===== config.mk =====
export PLATFORM = asap7
export DESIGN_NAME = icache_refill_controller_flat
export DESIGN_NICKNAME = d
export VERILOG_FILES = /design/src/rtl/fetch_pkg.sv /design/src/rtl/icache_refill_controller_if.sv /design/src/rtl/icache_refill_controller_sat_counter.sv /design/src/rtl/icache_refill_controller.sv /design/src/flat_wrapper.sv
export SDC_FILE = /design/constraint.sdc
export NUM_CORES = 1
export LEC_CHECK = 0
export BUFFER_PORTS_ARGS = -buffer_cell BUFx2_ASAP7_75t_R
export CAP_MARGIN = 15
export CORE_MARGIN = 0.75
export CORE_UTILIZATION = 46
export CORNER = WC
export DETAILED_ROUTE_END_ITERATION = 7
export PLACE_DENSITY = 0.82
export SYNTH_ARGS = -nofsm -noshare
export SYNTH_HDL_FRONTEND = slang
export SYNTH_SLANG_ARGS = --single-unit
export TNS_END_PERCENT = 5

===== constraint.sdc =====
# times in ps, capacitances in fF
create_clock -name clk -period 510 [get_ports clk]
set_input_delay 76.5 -clock clk [delete_from_list [all_inputs] [get_ports clk]]
set_output_delay 76.5 -clock clk [all_outputs]
set_load 2 [all_outputs]

===== src/rtl/fetch_pkg.sv =====
// Shared fetch-side definitions: refill FSM states, the nop word loaded into
// IF/ID on a miss, and line-offset geometry.
package fetch_pkg;

   typedef enum logic [1:0] {
      ST_IDLE   = 2'd0,
      ST_REQ    = 2'd1,
      ST_FILL   = 2'd2,
      ST_REPLAY = 2'd3
   } state_t;

   // add $0 $0 $0
   localparam logic [31:0] NOP_INSTR = 32'd32;

   // Byte-offset bits covered by one line: word index bits plus 2 byte bits.
   function automatic int line_off_bits(input int words_per_line);
      return $clog2(words_per_line) + 2;
   endfunction

   // Offset bits for the default 4-word line.
   localparam int LINE_OFF_BITS = line_off_bits(4);

endpackage


===== src/rtl/icache_refill_controller_if.sv =====
// Fetch / cache-fill / memory bus of the refill controller.
// master = the refill controller, slave = fetch stage, cache and memory.
interface icache_refill_controller_if #(
   parameter int WORDS_PER_LINE = 4,
   parameter int ADDR_W         = 32,
   parameter int DATA_W         = 32,
   parameter int CNT_W          = 16
);
   localparam int IDX_W = $clog2(WORDS_PER_LINE);

   logic              fetch_valid;
   logic [ADDR_W-1:0] fetch_addr;
   logic              cache_hit;
   logic              flush;
   logic              mem_ready;
   logic              mem_rvalid;
   logic [DATA_W-1:0] mem_rdata;
   logic              mem_req;
   logic [ADDR_W-1:0] mem_addr;
   logic              fill_we;
   logic [IDX_W-1:0]  fill_index;
   logic [DATA_W-1:0] fill_data;
   logic              pc_stall;
   logic              fetch_hit;
   logic [CNT_W-1:0]  miss_count;

   modport master (
      input  fetch_valid, fetch_addr, cache_hit, flush,
      input  mem_ready, mem_rvalid, mem_rdata,
      output mem_req, mem_addr, fill_we, fill_index, fill_data,
      output pc_stall, fetch_hit, miss_count
   );

   modport slave (
      output fetch_valid, fetch_addr, cache_hit, flush,
      output mem_ready, mem_rvalid, mem_rdata,
      input  mem_req, mem_addr, fill_we, fill_index, fill_data,
      input  pc_stall, fetch_hit, miss_count
   );
endinterface


===== src/rtl/icache_refill_controller_sat_counter.sv =====
// Saturating up-counter: sticks at all-ones instead of wrapping.
module sat_counter #(
   parameter int WIDTH = 16
) (
   input  logic             clk,
   input  logic             i_clr_n,
   input  logic             i_en,
   output logic [WIDTH-1:0] o_count
);
   logic [WIDTH-1:0] r_count;

   // Count enabled events until all-ones; async clear to zero.
   always_ff @(posedge clk or negedge i_clr_n) begin
      if (!i_clr_n) begin
         r_count <= '0;
      end else if (i_en && (r_count != {WIDTH{1'b1}})) begin
         r_count <= r_count + WIDTH'(1);
      end
   end

   assign o_count = r_count;
endmodule


===== src/rtl/icache_refill_controller.sv =====
// Instruction-cache miss refill sequencer. Stalls the PC and feeds the IF/ID
// register a not-hit (nop) on a miss, fetches the line with a request/burst
// handshake, writes it into the cache and then releases fetch for a replay.
module icache_refill_controller
   import fetch_pkg::*;
#(
   parameter int WORDS_PER_LINE = 4,
   parameter int ADDR_W         = 32,
   parameter int DATA_W         = 32,
   parameter int CNT_W          = 16
) (
   input  logic                        clk,
   input  logic                        reset,
   icache_refill_controller_if.master  bus
);
   localparam int                IDX_W     = $clog2(WORDS_PER_LINE);
   localparam int                OFF_BITS  = line_off_bits(WORDS_PER_LINE);
   localparam logic [ADDR_W-1:0] LINE_MASK = {ADDR_W{1'b1}} << OFF_BITS;
   localparam logic [IDX_W-1:0]  LAST_WORD = IDX_W'(WORDS_PER_LINE - 1);

   state_t            r_state;
   state_t            w_state_next;
   logic [ADDR_W-1:0] r_miss_addr;
   logic [IDX_W-1:0]  r_word_cnt;
   logic              w_miss;
   logic              w_last_word;

   // A miss only starts a refill from IDLE, and a redirect cancels it.
   assign w_miss      = (r_state == ST_IDLE) & bus.fetch_valid & ~bus.cache_hit & ~bus.flush;
   assign w_last_word = bus.mem_rvalid & (r_word_cnt == LAST_WORD);

   // State register; reset aborts any refill in progress.
   always_ff @(posedge clk or negedge reset) begin
      if (!reset) begin
         r_state <= ST_IDLE;
      end else begin
         r_state <= w_state_next;
      end
   end

   // Next-state logic; flush is deliberately ignored once a refill has begun.
   always_comb begin
      w_state_next = r_state;
      case (r_state)
         ST_IDLE:   if (w_miss)         w_state_next = ST_REQ;
         ST_REQ:    if (bus.mem_ready)  w_state_next = ST_FILL;
         ST_FILL:   if (w_last_word)    w_state_next = ST_REPLAY;
         ST_REPLAY:                     w_state_next = ST_IDLE;
         default:                       w_state_next = ST_IDLE;
      endcase
   end

   // Miss address capture and burst word counter.
   always_ff @(posedge clk or negedge reset) begin
      if (!reset) begin
         r_miss_addr <= '0;
         r_word_cnt  <= '0;
      end else begin
         if (w_miss) begin
            r_miss_addr <= bus.fetch_addr;
         end
         if ((r_state == ST_REQ) && bus.mem_ready) begin
            r_word_cnt <= '0;
         end else if ((r_state == ST_FILL) && bus.mem_rvalid) begin
            // Wraps back to 0 after the last word of the line.
            r_word_cnt <= r_word_cnt + IDX_W'(1);
         end
      end
   end

   // Outputs: memory request, cache fill strobe, and fetch stall/hit controls.
   always_comb begin
      bus.mem_req    = (r_state == ST_REQ);
      bus.mem_addr   = r_miss_addr & LINE_MASK;
      bus.fill_we    = (r_state == ST_FILL) & bus.mem_rvalid;
      bus.fill_index = r_word_cnt;
      bus.fill_data  = bus.mem_rdata;
      bus.pc_stall   = (r_state != ST_IDLE) | w_miss;
      bus.fetch_hit  = (r_state == ST_IDLE) & bus.fetch_valid & bus.cache_hit & ~bus.flush;
   end

   sat_counter #(
      .WIDTH (CNT_W)
   ) u_miss_cnt (
      .clk     (clk),
      .i_clr_n (reset),
      .i_en    (w_miss),
      .o_count (bus.miss_count)
   );
endmodule


===== src/flat_wrapper.sv =====
// flat-port wrapper written by rule: the top's interface ports become plain ports
module icache_refill_controller_flat import fetch_pkg::*;
#(
   parameter int WORDS_PER_LINE = 4,
   parameter int ADDR_W         = 32,
   parameter int DATA_W         = 32,
   parameter int CNT_W          = 16
)
  (clk, reset, bus_fetch_valid, bus_fetch_addr, bus_cache_hit, bus_flush, bus_mem_ready, bus_mem_rvalid, bus_mem_rdata, bus_mem_req, bus_mem_addr, bus_fill_we, bus_fill_index, bus_fill_data, bus_pc_stall, bus_fetch_hit, bus_miss_count);
  icache_refill_controller_if #(.WORDS_PER_LINE(WORDS_PER_LINE), .ADDR_W(ADDR_W), .DATA_W(DATA_W), .CNT_W(CNT_W)) bus_i ();
  input  logic clk;
  input  logic reset;
  input wire logic [$bits(bus_i.fetch_valid)-1:0] bus_fetch_valid;
  input wire logic [$bits(bus_i.fetch_addr)-1:0] bus_fetch_addr;
  input wire logic [$bits(bus_i.cache_hit)-1:0] bus_cache_hit;
  input wire logic [$bits(bus_i.flush)-1:0] bus_flush;
  input wire logic [$bits(bus_i.mem_ready)-1:0] bus_mem_ready;
  input wire logic [$bits(bus_i.mem_rvalid)-1:0] bus_mem_rvalid;
  input wire logic [$bits(bus_i.mem_rdata)-1:0] bus_mem_rdata;
  output wire logic [$bits(bus_i.mem_req)-1:0] bus_mem_req;
  output wire logic [$bits(bus_i.mem_addr)-1:0] bus_mem_addr;
  output wire logic [$bits(bus_i.fill_we)-1:0] bus_fill_we;
  output wire logic [$bits(bus_i.fill_index)-1:0] bus_fill_index;
  output wire logic [$bits(bus_i.fill_data)-1:0] bus_fill_data;
  output wire logic [$bits(bus_i.pc_stall)-1:0] bus_pc_stall;
  output wire logic [$bits(bus_i.fetch_hit)-1:0] bus_fetch_hit;
  output wire logic [$bits(bus_i.miss_count)-1:0] bus_miss_count;
  assign bus_i.fetch_valid = bus_fetch_valid;
  assign bus_i.fetch_addr = bus_fetch_addr;
  assign bus_i.cache_hit = bus_cache_hit;
  assign bus_i.flush = bus_flush;
  assign bus_i.mem_ready = bus_mem_ready;
  assign bus_i.mem_rvalid = bus_mem_rvalid;
  assign bus_i.mem_rdata = bus_mem_rdata;
  assign bus_mem_req = bus_i.mem_req;
  assign bus_mem_addr = bus_i.mem_addr;
  assign bus_fill_we = bus_i.fill_we;
  assign bus_fill_index = bus_i.fill_index;
  assign bus_fill_data = bus_i.fill_data;
  assign bus_pc_stall = bus_i.pc_stall;
  assign bus_fetch_hit = bus_i.fetch_hit;
  assign bus_miss_count = bus_i.miss_count;
  icache_refill_controller #(.WORDS_PER_LINE(WORDS_PER_LINE), .ADDR_W(ADDR_W), .DATA_W(DATA_W), .CNT_W(CNT_W)) u_core (.clk(clk), .reset(reset), .bus(bus_i));
endmodule

==> results summary, run 1 <==
The final-stage net count is 434. The final cell count without fillers came out at 428. The total grt overflow is 0. The final core area utilization came out at 0.5758. At the pin with the least slew margin, the transition time is 161.7 ps.

The clock transition at the registers of the reported paths is 65 ps. The number of storage elements in the synthesis netlist came out at 48. The post-CTS resize count is 0.

In this run the power density over the cells is 7866 nW/um2. After synthesis, the mean cell area works out to 0.1366 um2. For this run, the number of Yosys warnings is 1. TritonCTS built the clock tree. The initial DRC count is 36. The number of buffer and inverter stages on the critical path came out at 0.

The largest total area in the synthesized netlist belongs to DFFASRHQNx1_ASAP7_75t_R. The H-tree depth reported by CTS came out at 2. The highest ir drop seen on vdd came out at 1.815 mV. The top-level I/O count is 157. The die footprint is 105.5 um2. The arithmetic-cell share of the synthesized area counting full adders, half adders and majority gates is 0. The share of async-settable or async-resettable flops after synthesis is 1.000.

For this block, the via count after detailed routing is 2431. The primary flip-flop cell chosen by synthesis mapping is DFFASRHQNx1_ASAP7_75t_R. The first global-routing pass estimated 1051 um of wire. The number of distinct standard cells referenced by the synthesized netlist is 24. The number of instances in the placed design came out at 420. The fraction of final layout cells sized beyond drive strength 1 came out at 0.4066. The count of antenna diodes in the layout is 0.

The final wirelength is 644 um. The reported max-cap violation count is 0. The clock arrives with 9.596 ps of skew. The worst path arrival time came out at 508 ps. The XOR/XNOR share of the synthesized area is 0.05562.

The delay of the slowest cell on the worst path is 119 ps. The area share of and/or/nand/nor cells after synthesis came out at 0.1743. The setup fix buffers added after clock tree synthesis came out at 0.

The largest net degree at the start of global routing is 29. Port buffering added 84 buffers. The cell at the slowest stage of the critical path is DFFASRHQNx1_ASAP7_75t_R.

The die span in y came out at 10.27 um. The final setup violation count came out at 0. The footprint of the flip-flops and latches is 18.20 um2. The quantity of hold-fixing buffers added after cts came out at 0. The cell family contributing the most delay on the critical path is simple AND/OR/NAND/NOR gates. The biggest fanout along the worst timing path came out at 3. The setup TNS is 0 ps.

In the finished design, the share of the clock period the worst path needs comes to 0.8916. The total CTS buffers came out at 5. The headroom to the max-slew limit came out at 0.4947. For this run, the total global-route usage over all layers was measured as 0.07504.

The endpoint required time on the critical path came out at 563 ps. The clock passes through at most 2 buffers. From synthesis to final layout, the design area changed by 22.99%. The die is 10.27 um wide. The via count of the first global-routing pass is 2323.

The min-delay analysis places its worst path in the category in -> async. After synthesis the cells add up to 35.39 um2. In this run the clock root is driven by a BUFx2_ASAP7_75t_R. The starting density of the core came out at 0.4682. Traced cell by cell, the critical path runs through OR5x1 > OR5x1 > OR3x1 > OR2x2 > XNOR2x1.

The worst setup path is of the reg -> reg kind. The number of max-slew violations in the final report was 0. The worst setup path is launched from a flip-flop. The leakage power is 419.6 nW. Setup repair after global routing left no endpoint under its margin. The largest family of logic cells by synthesized area is simple AND/OR/NAND/NOR gates. The estimated wirelength of the detail-placed design is 495.7 um. The synthesized instance count is 259.

The via-per-instance ratio is 5.680. The worst setup path is captured at a flip-flop. The clock network latency to the later pin of the worst-skew pair is 82 ps. For this run, the detailed router's first-pass iteration total came to 2. The core region area came out at 75.58 um2. The final period demand of the worst path came out at 454.7 ps. The global placer's final weighted congestion is 0.5345. The routed wire length per instance is 1.505 um. The top-area cell type share of the netlist area is 0.5142.

The area of combinational cells with multiple inputs came out at 11.59 um2. The number of design rule violations left after detail routing came out at 0. The number of nets with antenna violations after routing came out at 0. The complex-gate fraction of the synthesized area is 0.09765. In the post-synthesis netlist, the cell with the most instances is INVx1_ASAP7_75t_R. The part of the Yosys area used for sequential elements came out at 0.5142. The achievable frequency came out at 2.199 GHz. Counting stages on the worst path, the most repeated cell is OR5x1_ASAP7_75t_R.

After floorplanning, the core was divided into 32 placement rows. After filler insertion, the fill cell instance count of the layout stands at 406. Clock tree synthesis found a total of 48 sinks. The run finished with clean final reports.

By area the synthesized netlist is led by DFFASRHQNx1_ASAP7_75t_R 51%, BUFx2_ASAP7_75t_R 8.9%, AND2x2_ASAP7_75t_R 7.9%. By count the netlist is led by 51 x INVx1_ASAP7_75t_R, 48 x DFFASRHQNx1_ASAP7_75t_R, 43 x BUFx2_ASAP7_75t_R. The final hold violation count came out at 0.
==> logic make-up (layout without fill, tap and decap cells) <==
group           Yosys count  in the layout
buf+inv                  95            150
xor+xnor                 12             12
compound gates           37             37
simple gates             65             65
other cells               2             52
flops                    48             48
==> metrics by stage <==
step	area (um2)	setup slack [ps]	hold WS, ps	total power [mW]
final	43.52	55.26	5.882	0.3423
after global routing	43.52	38.53	2.968	0.3563
after CTS	43.52	53.14	5.369	0.3452
after detailed placement	42.82	64.48	87.74	0.3042
after global placement	42.82	68.51	86.75	0.3023
after floorplan	37.57	72.19	48.25	0.2557
==> final cells by class <==
class,instances,share of cell area
well taps,64,0.04288
multi-input cells,114,0.2663
clock buffers,7,0.01407
repair buffers,91,0.1531
inverters,51,0.05126
tie cells,52,0.05226
clock inverters,1,0.002010
flip-flops and latches,48,0.4181
==> layout by cell type (no fill, tap or decap) <==
cell type | netlist | routed
AND2x2_ASAP7_75t_R | 32 | 32
AND3x1_ASAP7_75t_R | 1 | 1
AND5x1_ASAP7_75t_R | 2 | 2
AO21x1_ASAP7_75t_R | 29 | 29
AO32x1_ASAP7_75t_R | 1 | 1
AOI21x1_ASAP7_75t_R | 2 | 2
BUFx2_ASAP7_75t_R | 43 | 95
BUFx3_ASAP7_75t_R | 0 | 2
BUFx8_ASAP7_75t_R | 0 | 1
DFFASRHQNx1_ASAP7_75t_R | 48 | 48
INVx1_ASAP7_75t_R | 51 | 51
INVx4_ASAP7_75t_R | 0 | 1
NAND2x1_ASAP7_75t_R | 3 | 3
NAND2x2_ASAP7_75t_R | 1 | 1
NOR2x1_ASAP7_75t_R | 3 | 3
NOR3x1_ASAP7_75t_R | 2 | 2
OA21x2_ASAP7_75t_R | 1 | 1
OAI21x1_ASAP7_75t_R | 4 | 4
OR2x2_ASAP7_75t_R | 6 | 6
OR3x1_ASAP7_75t_R | 5 | 5
OR4x1_ASAP7_75t_R | 5 | 5
OR5x1_ASAP7_75t_R | 5 | 5
TIEHIx1_ASAP7_75t_R | 1 | 48
TIELOx1_ASAP7_75t_R | 1 | 4
XNOR2x1_ASAP7_75t_R | 3 | 3
XNOR2x2_ASAP7_75t_R | 9 | 9
==> path summary, 6_finish.rpt <==
path	startpoint	endpoint	slack, ps	cells past startpoint
worst max-delay path	u_core.u_miss_cnt.o_count[4]	u_core.u_miss_cnt.o_count[14]	55	5
worst min register to register	u_core.u_miss_cnt.o_count[15]	u_core.u_miss_cnt.o_count[15]	84	1
max in group asynchronous	reset	u_core.r_miss_addr[13]	353	2
worst max register to register	u_core.u_miss_cnt.o_count[4]	u_core.u_miss_cnt.o_count[14]	55	5
min in group clk	bus_mem_ready	u_core.bus.fill_index[0]	28	3
worst min-delay path	reset	u_core.r_miss_addr[29]	6	1
==> layer usage <==
metal	routed length [um]	vias to the layer above	track usage	part of all wire
M1	-	908	-	-
M2	237	1277	0.1639	0.37
M3	288	150	0.1381	0.45
M4	76	86	0.03558	0.12
M5	40	10	0.03203	0.062
M6	1	0	0.003047	0.0016
M7	0	-	0	0
==> power by group <==
part           switching (mW)  internal [mW]
Sequential             0.0147          0.131
Clock                  0.0261         0.0154
Combinational          0.0793         0.0750
==> worst reg2reg max path, delay by kind of cell, from the launching register on <==
kind,cells,stage delay [ps]
AND/OR/NAND/NOR,4,289
flip-flops,1,119
XOR/XNOR,1,18
==> flip-flops by register name (all words and copies together), names as in the netlist <==
register	flops
u_core.bus.fill_index	2
u_core.u_miss_cnt.o_count	16
u_core.r_state	2
u_core.r_miss_addr	28
(Power assumes the default switching activity.)
==> run 2: changes to the inputs <==
- CAP_MARGIN: 15 -> 10
- CORE_UTILIZATION: 46 -> 40
- PLACE_DENSITY: 0.82 -> 0.73
==> run 2 against run 1 <==
- cell count is 0.93% higher
- count of clock-buffer cells in the layout is 2 lower
- global-route usage is 0.75 points lower
- highest routed layer unchanged
==> results summary, run 2 (synthesis gave the netlist of run 1 again) <==
The post-CTS resize count came out at 0 (unchanged). The transition at the pin with the smallest max-transition slack came to 175.3 ps (was 161.7 ps). The number of max-slew violations in the final report came out at 0 (unchanged).

The commonest non-fill, non-tap cell in the layout is BUFx2_ASAP7_75t_R (unchanged). The top-level I/O count is 157 (unchanged). The flip-flop count of the largest register after layout came to 28 (unchanged). The clock transition at the registers of the reported paths came out at 60 ps (was 65 ps). The final setup violation count is 0 (unchanged). The TritonCTS clock tree is built (unchanged). The number of cells on the worst reg-to-reg path is 5 (unchanged). The biggest fanout along the worst timing path is 7 (was 3).

The total grt overflow came out at 0 (unchanged). The die width is 10.91 um (was 10.27 um). The kind of launch point of the worst setup path is a flip-flop (unchanged). The setup fix buffers added after clock tree synthesis is 0 (unchanged). The most common cell type on the critical path is BUFx2_ASAP7_75t_R (was OR5x1_ASAP7_75t_R). The reported max-cap violation count is 0 (unchanged). The deepest clock path buffer count came to 2 (unchanged). The cell at the slowest stage of the critical path is DFFASRHQNx1_ASAP7_75t_R (unchanged). The die footprint is 118.9 um2 (was 105.5 um2).

The headroom to the max-slew limit was 0.4521 (was 0.4947). The wire length on M4 came out at 75 um (was 76 um). The starting density of the core came to 0.4102 (was 0.4682). The fraction of final layout cells sized beyond drive strength 1 is 0.4066 (unchanged). The final core area utilization came out at 0.5046 (was 0.5758).

The number of nets with antenna violations after routing came out at 0 (unchanged). The cell at the root of the clock tree is BUFx2_ASAP7_75t_R (unchanged). The wire length on M2 came out at 237 um (unchanged). The delay of the slowest cell on the worst path is 111 ps (was 119 ps). The row count is 34 (was 32). The achievable frequency is 2.153 GHz (was 2.199 GHz). The final-stage net count came out at 436 (was 434). The placement-stage cell area is 43.08 um2 (was 42.82 um2). The worst clock skew came out at 8.498 ps (was 9.596 ps). The count of antenna diodes in the layout came to 0 (unchanged).

The total CTS buffers came out at 5 (unchanged). The total power draw came out at 0.3350 mW (was 0.3423 mW). The final design area excluding fillers came out at 43.52 um2 (unchanged). The quantity of hold-fixing buffers added after cts is 0 (unchanged). The global placer's final weighted congestion came out at 0.5251 (was 0.5345). The endpoint kind of the worst setup timing path is an output pin (was flip-flop). Result of the run: completed (unchanged). The clock sink count is 48 (unchanged). The final period demand of the worst path came out at 464.4 ps (was 454.7 ps). The highest ir drop seen on vdd is 2.017 mV (was 1.815 mV). The power density of the placed cells came to 7697 nW/um2 (was 7866 nW/um2). The final hold violation count came out at 0 (unchanged). The worst min-delay path class is in -> async (unchanged). The via-per-instance ratio came out at 5.586 (was 5.680).

Most used cells in the layout excluding fill and tap cells: 96 x BUFx2_ASAP7_75t_R, 51 x INVx1_ASAP7_75t_R, 48 x DFFASRHQNx1_ASAP7_75t_R, 48 x TIEHIx1_ASAP7_75t_R, 32 x AND2x2_ASAP7_75t_R (was 95 x BUFx2_ASAP7_75t_R, 51 x INVx1_ASAP7_75t_R, 48 x DFFASRHQNx1_ASAP7_75t_R, 48 x TIEHIx1_ASAP7_75t_R, 32 x AND2x2_ASAP7_75t_R). The largest net degree at the start of global routing was 28 (was 29). The final wirelength is 628 um (was 644 um). The endpoint required time on the critical path is 434 ps (was 563 ps). The number of instances in the placed design was 426 (was 420). The classification of the worst setup path is reg -> out (was reg -> reg).

The sum of M3 wire segment lengths after detailed routing is 273 um (was 288 um). Cell breakdown of the critical path: BUFx2 > AND5x1 > OR2x2 > BUFx2 (was OR5x1 > OR5x1 > OR3x1 > OR2x2 > XNOR2x1). The number of design rule violations left after detail routing came to 0 (unchanged).

The worst path arrival time is 388 ps (was 508 ps). The count of vias placed by the detailed router came to 2413 (was 2431). The clock network latency to the later pin of the worst-skew pair came to 82 ps (about the same). The register bank with the most flops is u_core.r_miss_addr (unchanged).

The total routing resource utilization after global routing is 0.06757 (was 0.07504). The number of buffer cells added on primary ports came out at 84 (unchanged). The routed wire length per instance is 1.454 um (was 1.505 um).

The via count of the first global-routing pass is 2342 (was 2323). The die span in y is 10.91 um (was 10.27 um). The initial DRC count is 57 (was 36).

The final cell count without fillers came out at 432 (was 428). RSZ-0062 raised after global routing: no (unchanged). The first-pass GRT wire length was 1060 um (was 1051 um).

The ratio of final minimum period to clock period came to 0.9106 (was 0.8916). The setup TNS came out at 0 ps (unchanged). The core region area came to 86.26 um2 (was 75.58 um2). The leakage power is 417.6 nW (was 419.6 nW). The synthesis-to-finish area growth came to 22.99% (unchanged). The estimated wirelength of the detail-placed design came out at 494.7 um (was 495.7 um).

The H-tree depth reported by CTS came out at 2 (unchanged). The number of iterations in the first detailed-routing pass is 2 (unchanged).
-- run 2: cell count changes in the layout (fill, tap and decap cells not counted) --
cell               previous run  this run
BUFx2_ASAP7_75t_R            95        96
BUFx8_ASAP7_75t_R             1         0
INVx4_ASAP7_75t_R             1         0
INVx3_ASAP7_75t_R             0         1
-- run 2: final timing paths --
| check | to | slack (ps) | start |
|---|---|---|---|
| max in group asynchronous | u_core.bus.fill_index[1] | 355 | reset |
| max | bus_pc_stall | 46 | u_core.r_state[1] |
| max reg2reg | u_core.u_miss_cnt.o_count[14] | 58 | u_core.u_miss_cnt.o_count[4] |
| min reg2reg | u_core.u_miss_cnt.o_count[15] | 87 | u_core.u_miss_cnt.o_count[15] |
| min | u_core.r_miss_addr[27] | 10 | reset |
| min in group clk | u_core.bus.fill_index[0] | 29 | bus_mem_ready |
-- run 2: power breakdown --
group	leakage [nW]	internal, mW	total (mW)	switching, mW
Combinational	298	0.0755	0.156	0.0801
Sequential	114	0.131	0.145	0.0140
Clock	5.78	0.00863	0.0336	0.0250
-- run 2: worst max-delay path, delay by kind of cell, from the launching register on --
| kind | cells | cell delay [ps] |
|---|---|---|
| and+or+nand+nor | 2 | 112 |
| DFF | 1 | 111 |
| buffers and inverters | 2 | 84 |
-- run 2: stage by stage --
stage	hold slack, ps	worst slack [ps]
after floorplan	48.25	72.19
after global placement	86.95	68.45
after detailed placement	88.93	64.90
after CTS	12.35	37.18
after global routing	9.808	21.87
final	10.30	45.60
-- run 2: cell type report --
class	instances	area (um2)
Sequential cell	48	18.20
Clock buffer	5	0.3645
Fill cell	463	42.73
Multi-Input combinational cell	114	11.59
Clock inverter	1	0.07290
Tap cell	68	1.983
Timing Repair Buffer	93	6.809
Tie cell	52	2.274
Inverter	51	2.231
-- run 2: per-layer routing --
| metal | global-route usage | up-vias | share of wire |
|---|---|---|---|
| M7 | 0 | - | 0 |
| M6 | 0.002169 | 0 | 0.0016 |
| M5 | 0.02786 | 8 | 0.064 |
| M4 | 0.03446 | 88 | 0.12 |
| M3 | 0.1211 | 168 | 0.43 |
| M2 | 0.1499 | 1238 | 0.38 |
| M1 | - | 911 | - |
==> run 3: changes to the inputs <==
- REMOVE_ABC_BUFFERS: not set -> 1
==> run 3 against run 2 <==
- sequential power is essentially flat
- critical path type is now reg -> reg
- critical endpoint is now u_core.u_miss_cnt.o_count[4]
- largest power group unchanged
- global-route usage increased by 0.96 points
- critical path depth up 1
==> results summary, run 3 (synthesis gave the netlist of run 1 again) <==
The headroom to the max-slew limit came out at 0.4885 (was 0.4521). The cell class contributing the biggest share of worst-path delay was simple AND/OR/NAND/NOR gates (unchanged). The wire length on M4 came to 102 um (was 75 um). The number of buffer and inverter stages on the critical path is 1 (was 2). The pre-CTS worst setup slack came to 56.03 ps (was 64.90 ps). The synthesis-to-finish area growth came to 23.36% (was 22.99%). The number of iterations in the first detailed-routing pass is 2 (unchanged).

The reported max-cap violation count is 0 (unchanged). The H-tree depth reported by CTS is 2 (unchanged). The die span in y came out at 10.91 um (unchanged). The leakage power came out at 420.3 nW (was 417.6 nW). The final hold violation count is 0 (unchanged). The TritonCTS clock tree is built (unchanged). The top-level I/O count is 157 (unchanged). The final-layout worst hold slack is 9.336 ps (was 10.30 ps). The highest signal layer in the routed design is M6 (unchanged). The via-per-instance ratio was 5.639 (was 5.586). The transition at the pin with the smallest max-transition slack came out at 163.7 ps (was 175.3 ps).

The flip-flop count of the largest register after layout came out at 28 (unchanged). The die width was 10.91 um (unchanged). The delay of the slowest cell on the worst path came out at 112 ps (was 111 ps). The highest ir drop seen on vdd came out at 1.892 mV (was 2.017 mV). The setup fix buffers added after clock tree synthesis is 0 (unchanged).

The worst path arrival time came out at 512 ps (was 388 ps). The fraction of final layout cells sized beyond drive strength 1 came to 0.4066 (unchanged). The cell at the root of the clock tree is BUFx2_ASAP7_75t_R (unchanged). The classification of the worst setup path was reg -> reg (was reg -> out).

The sum of M3 wire segment lengths after detailed routing is 277 um (was 273 um). The clock transition at the registers of the reported paths is 66 ps (was 60 ps). The count of vias placed by the detailed router is 2436 (was 2413). The post-CTS resize count was 0 (unchanged).

The commonest non-fill, non-tap cell in the layout is BUFx2_ASAP7_75t_R (unchanged). The total power draw is 0.3419 mW (was 0.3350 mW). The kind of launch point of the worst setup path is a flip-flop (unchanged). The initial DRC count is 51 (was 57). The clock network latency to the later pin of the worst-skew pair came out at 83 ps (was 82 ps). The worst clock skew came out at 9.972 ps (was 8.498 ps). The starting density of the core is 0.4102 (unchanged).

The final-stage net count was 435 (was 436). The quantity of hold-fixing buffers added after cts is 0 (unchanged). The post-route worst setup slack was 53.13 ps (was 45.60 ps). The endpoint kind of the worst setup timing path was a flip-flop (was output pin). The wire length on M2 is 272 um (was 237 um). The final period demand of the worst path is 456.9 ps (was 464.4 ps). The via count of the first global-routing pass came to 2381 (was 2342). The largest net degree at the start of global routing is 29 (was 28). The number of max-slew violations in the final report came out at 0 (unchanged). The clock sink count is 48 (unchanged).

Cell breakdown of the critical path: NAND2x2 > OR4x1 > BUFx2 > OR5x1 > AOI21x1 (was BUFx2 > AND5x1 > OR2x2 > BUFx2). The cell at the slowest stage of the critical path is DFFASRHQNx1_ASAP7_75t_R (unchanged). The deepest clock path buffer count was 2 (unchanged). The total routing resource utilization after global routing was 0.07714 (was 0.06757). The total CTS buffers is 5 (unchanged). Most used cells in the layout excluding fill and tap cells: 96 x BUFx2_ASAP7_75t_R, 51 x INVx1_ASAP7_75t_R, 48 x DFFASRHQNx1_ASAP7_75t_R, 48 x TIEHIx1_ASAP7_75t_R, 32 x AND2x2_ASAP7_75t_R (unchanged). The endpoint required time on the critical path was 565 ps (was 434 ps). The number of design rule violations left after detail routing came to 0 (unchanged).

The core region area came to 86.26 um2 (unchanged). The die footprint was 118.9 um2 (unchanged). The final setup violation count came to 0 (unchanged). The biggest fanout along the worst timing path came out at 26 (was 7).

The estimated wirelength of the detail-placed design is 575.6 um (was 494.7 um). The global placer's final weighted congestion is 0.5209 (was 0.5251). The routed wire length per instance is 1.699 um (was 1.454 um). The number of buffer cells added on primary ports is 84 (unchanged). The worst min-delay path class was in -> async (unchanged). The ratio of final minimum period to clock period came out at 0.8958 (was 0.9106).

The count of antenna diodes in the layout is 0 (unchanged). The final wirelength is 734 um (was 628 um). Result of the run: completed (unchanged).

The first-pass GRT wire length came out at 1170 um (was 1060 um). The power density of the placed cells came to 7832 nW/um2 (was 7697 nW/um2). The total grt overflow is 0 (unchanged). RSZ-0062 raised after global routing: no (unchanged).

The achievable frequency is 2.189 GHz (was 2.153 GHz). The number of nets with antenna violations after routing came out at 0 (unchanged). The row count is 34 (unchanged). The register bank with the most flops is u_core.r_miss_addr (unchanged).
==> run 3: changes by cell type in the layout (fill, tap and decap cells not counted), sizes merged <==
cell	previous run	this run
INV	52	51
BUF	98	99
==> run 3: where the power goes <==
group | switching, mW | internal [mW]
registers | 0.0139 | 0.131
clock network | 0.0252 | 0.0158
logic | 0.0798 | 0.0754
total | 0.119 | 0.223
==> run 3: layer usage <==
| metal | track usage | vias up |
|---|---|---|
| M1 | - | 909 |
| M2 | 0.1654 | 1242 |
| M3 | 0.1280 | 167 |
| M4 | 0.04717 | 84 |
| M5 | 0.02263 | 34 |
| M6 | 0.03525 | 0 |
| M7 | 0 | - |
==> run 3: final timing paths <==
path | startpoint | endpoint | slack (ps) | cells past startpoint
setup / recovery | u_core.r_state[0] | u_core.u_miss_cnt.o_count[4] | 53 | 5
hold / removal | reset | u_core.u_miss_cnt.o_count[1] | 9 | 1
setup reg to reg | u_core.r_state[0] | u_core.u_miss_cnt.o_count[4] | 53 | 5
hold reg to reg | u_core.u_miss_cnt.o_count[4] | u_core.u_miss_cnt.o_count[4] | 88 | 1
max in group asynchronous | reset | u_core.r_miss_addr[11] | 354 | 2
min in group clk | bus_mem_ready | u_core.r_state[1] | 28 | 3
==> run 3: cell type report <==
type                    count  area, um2
fillers                   467      42.60
flip-flops and latches     48      18.20
tie cells                  52      2.274
inverters                  51      2.231
repair buffers             92      6.736
clock buffers               7     0.6415
well taps                  68      1.983
multi-input cells         114      11.59
==> run 3: stage by stage <==
stage                 util  instances  TNS [ps]  cell area [um2]
floorplan                -        265    -79.36            34.29
CTS                 0.5061        432         0            43.65
global placement    0.4986        425         0            43.01
global route        0.5061        432         0            43.65
finish              0.5061        432         0            43.65
detailed placement  0.4986        425         0            43.01
==> run 3: worst register-to-register path, stage delays in order (launching register included) <==
cell and delay, ps:
DFFASRHQNx1_ASAP7_75t_R 112, NAND2x2_ASAP7_75t_R 21, OR4x1_ASAP7_75t_R 96, BUFx2_ASAP7_75t_R 93, OR5x1_ASAP7_75t_R 91, AOI21x1_ASAP7_75t_R 20
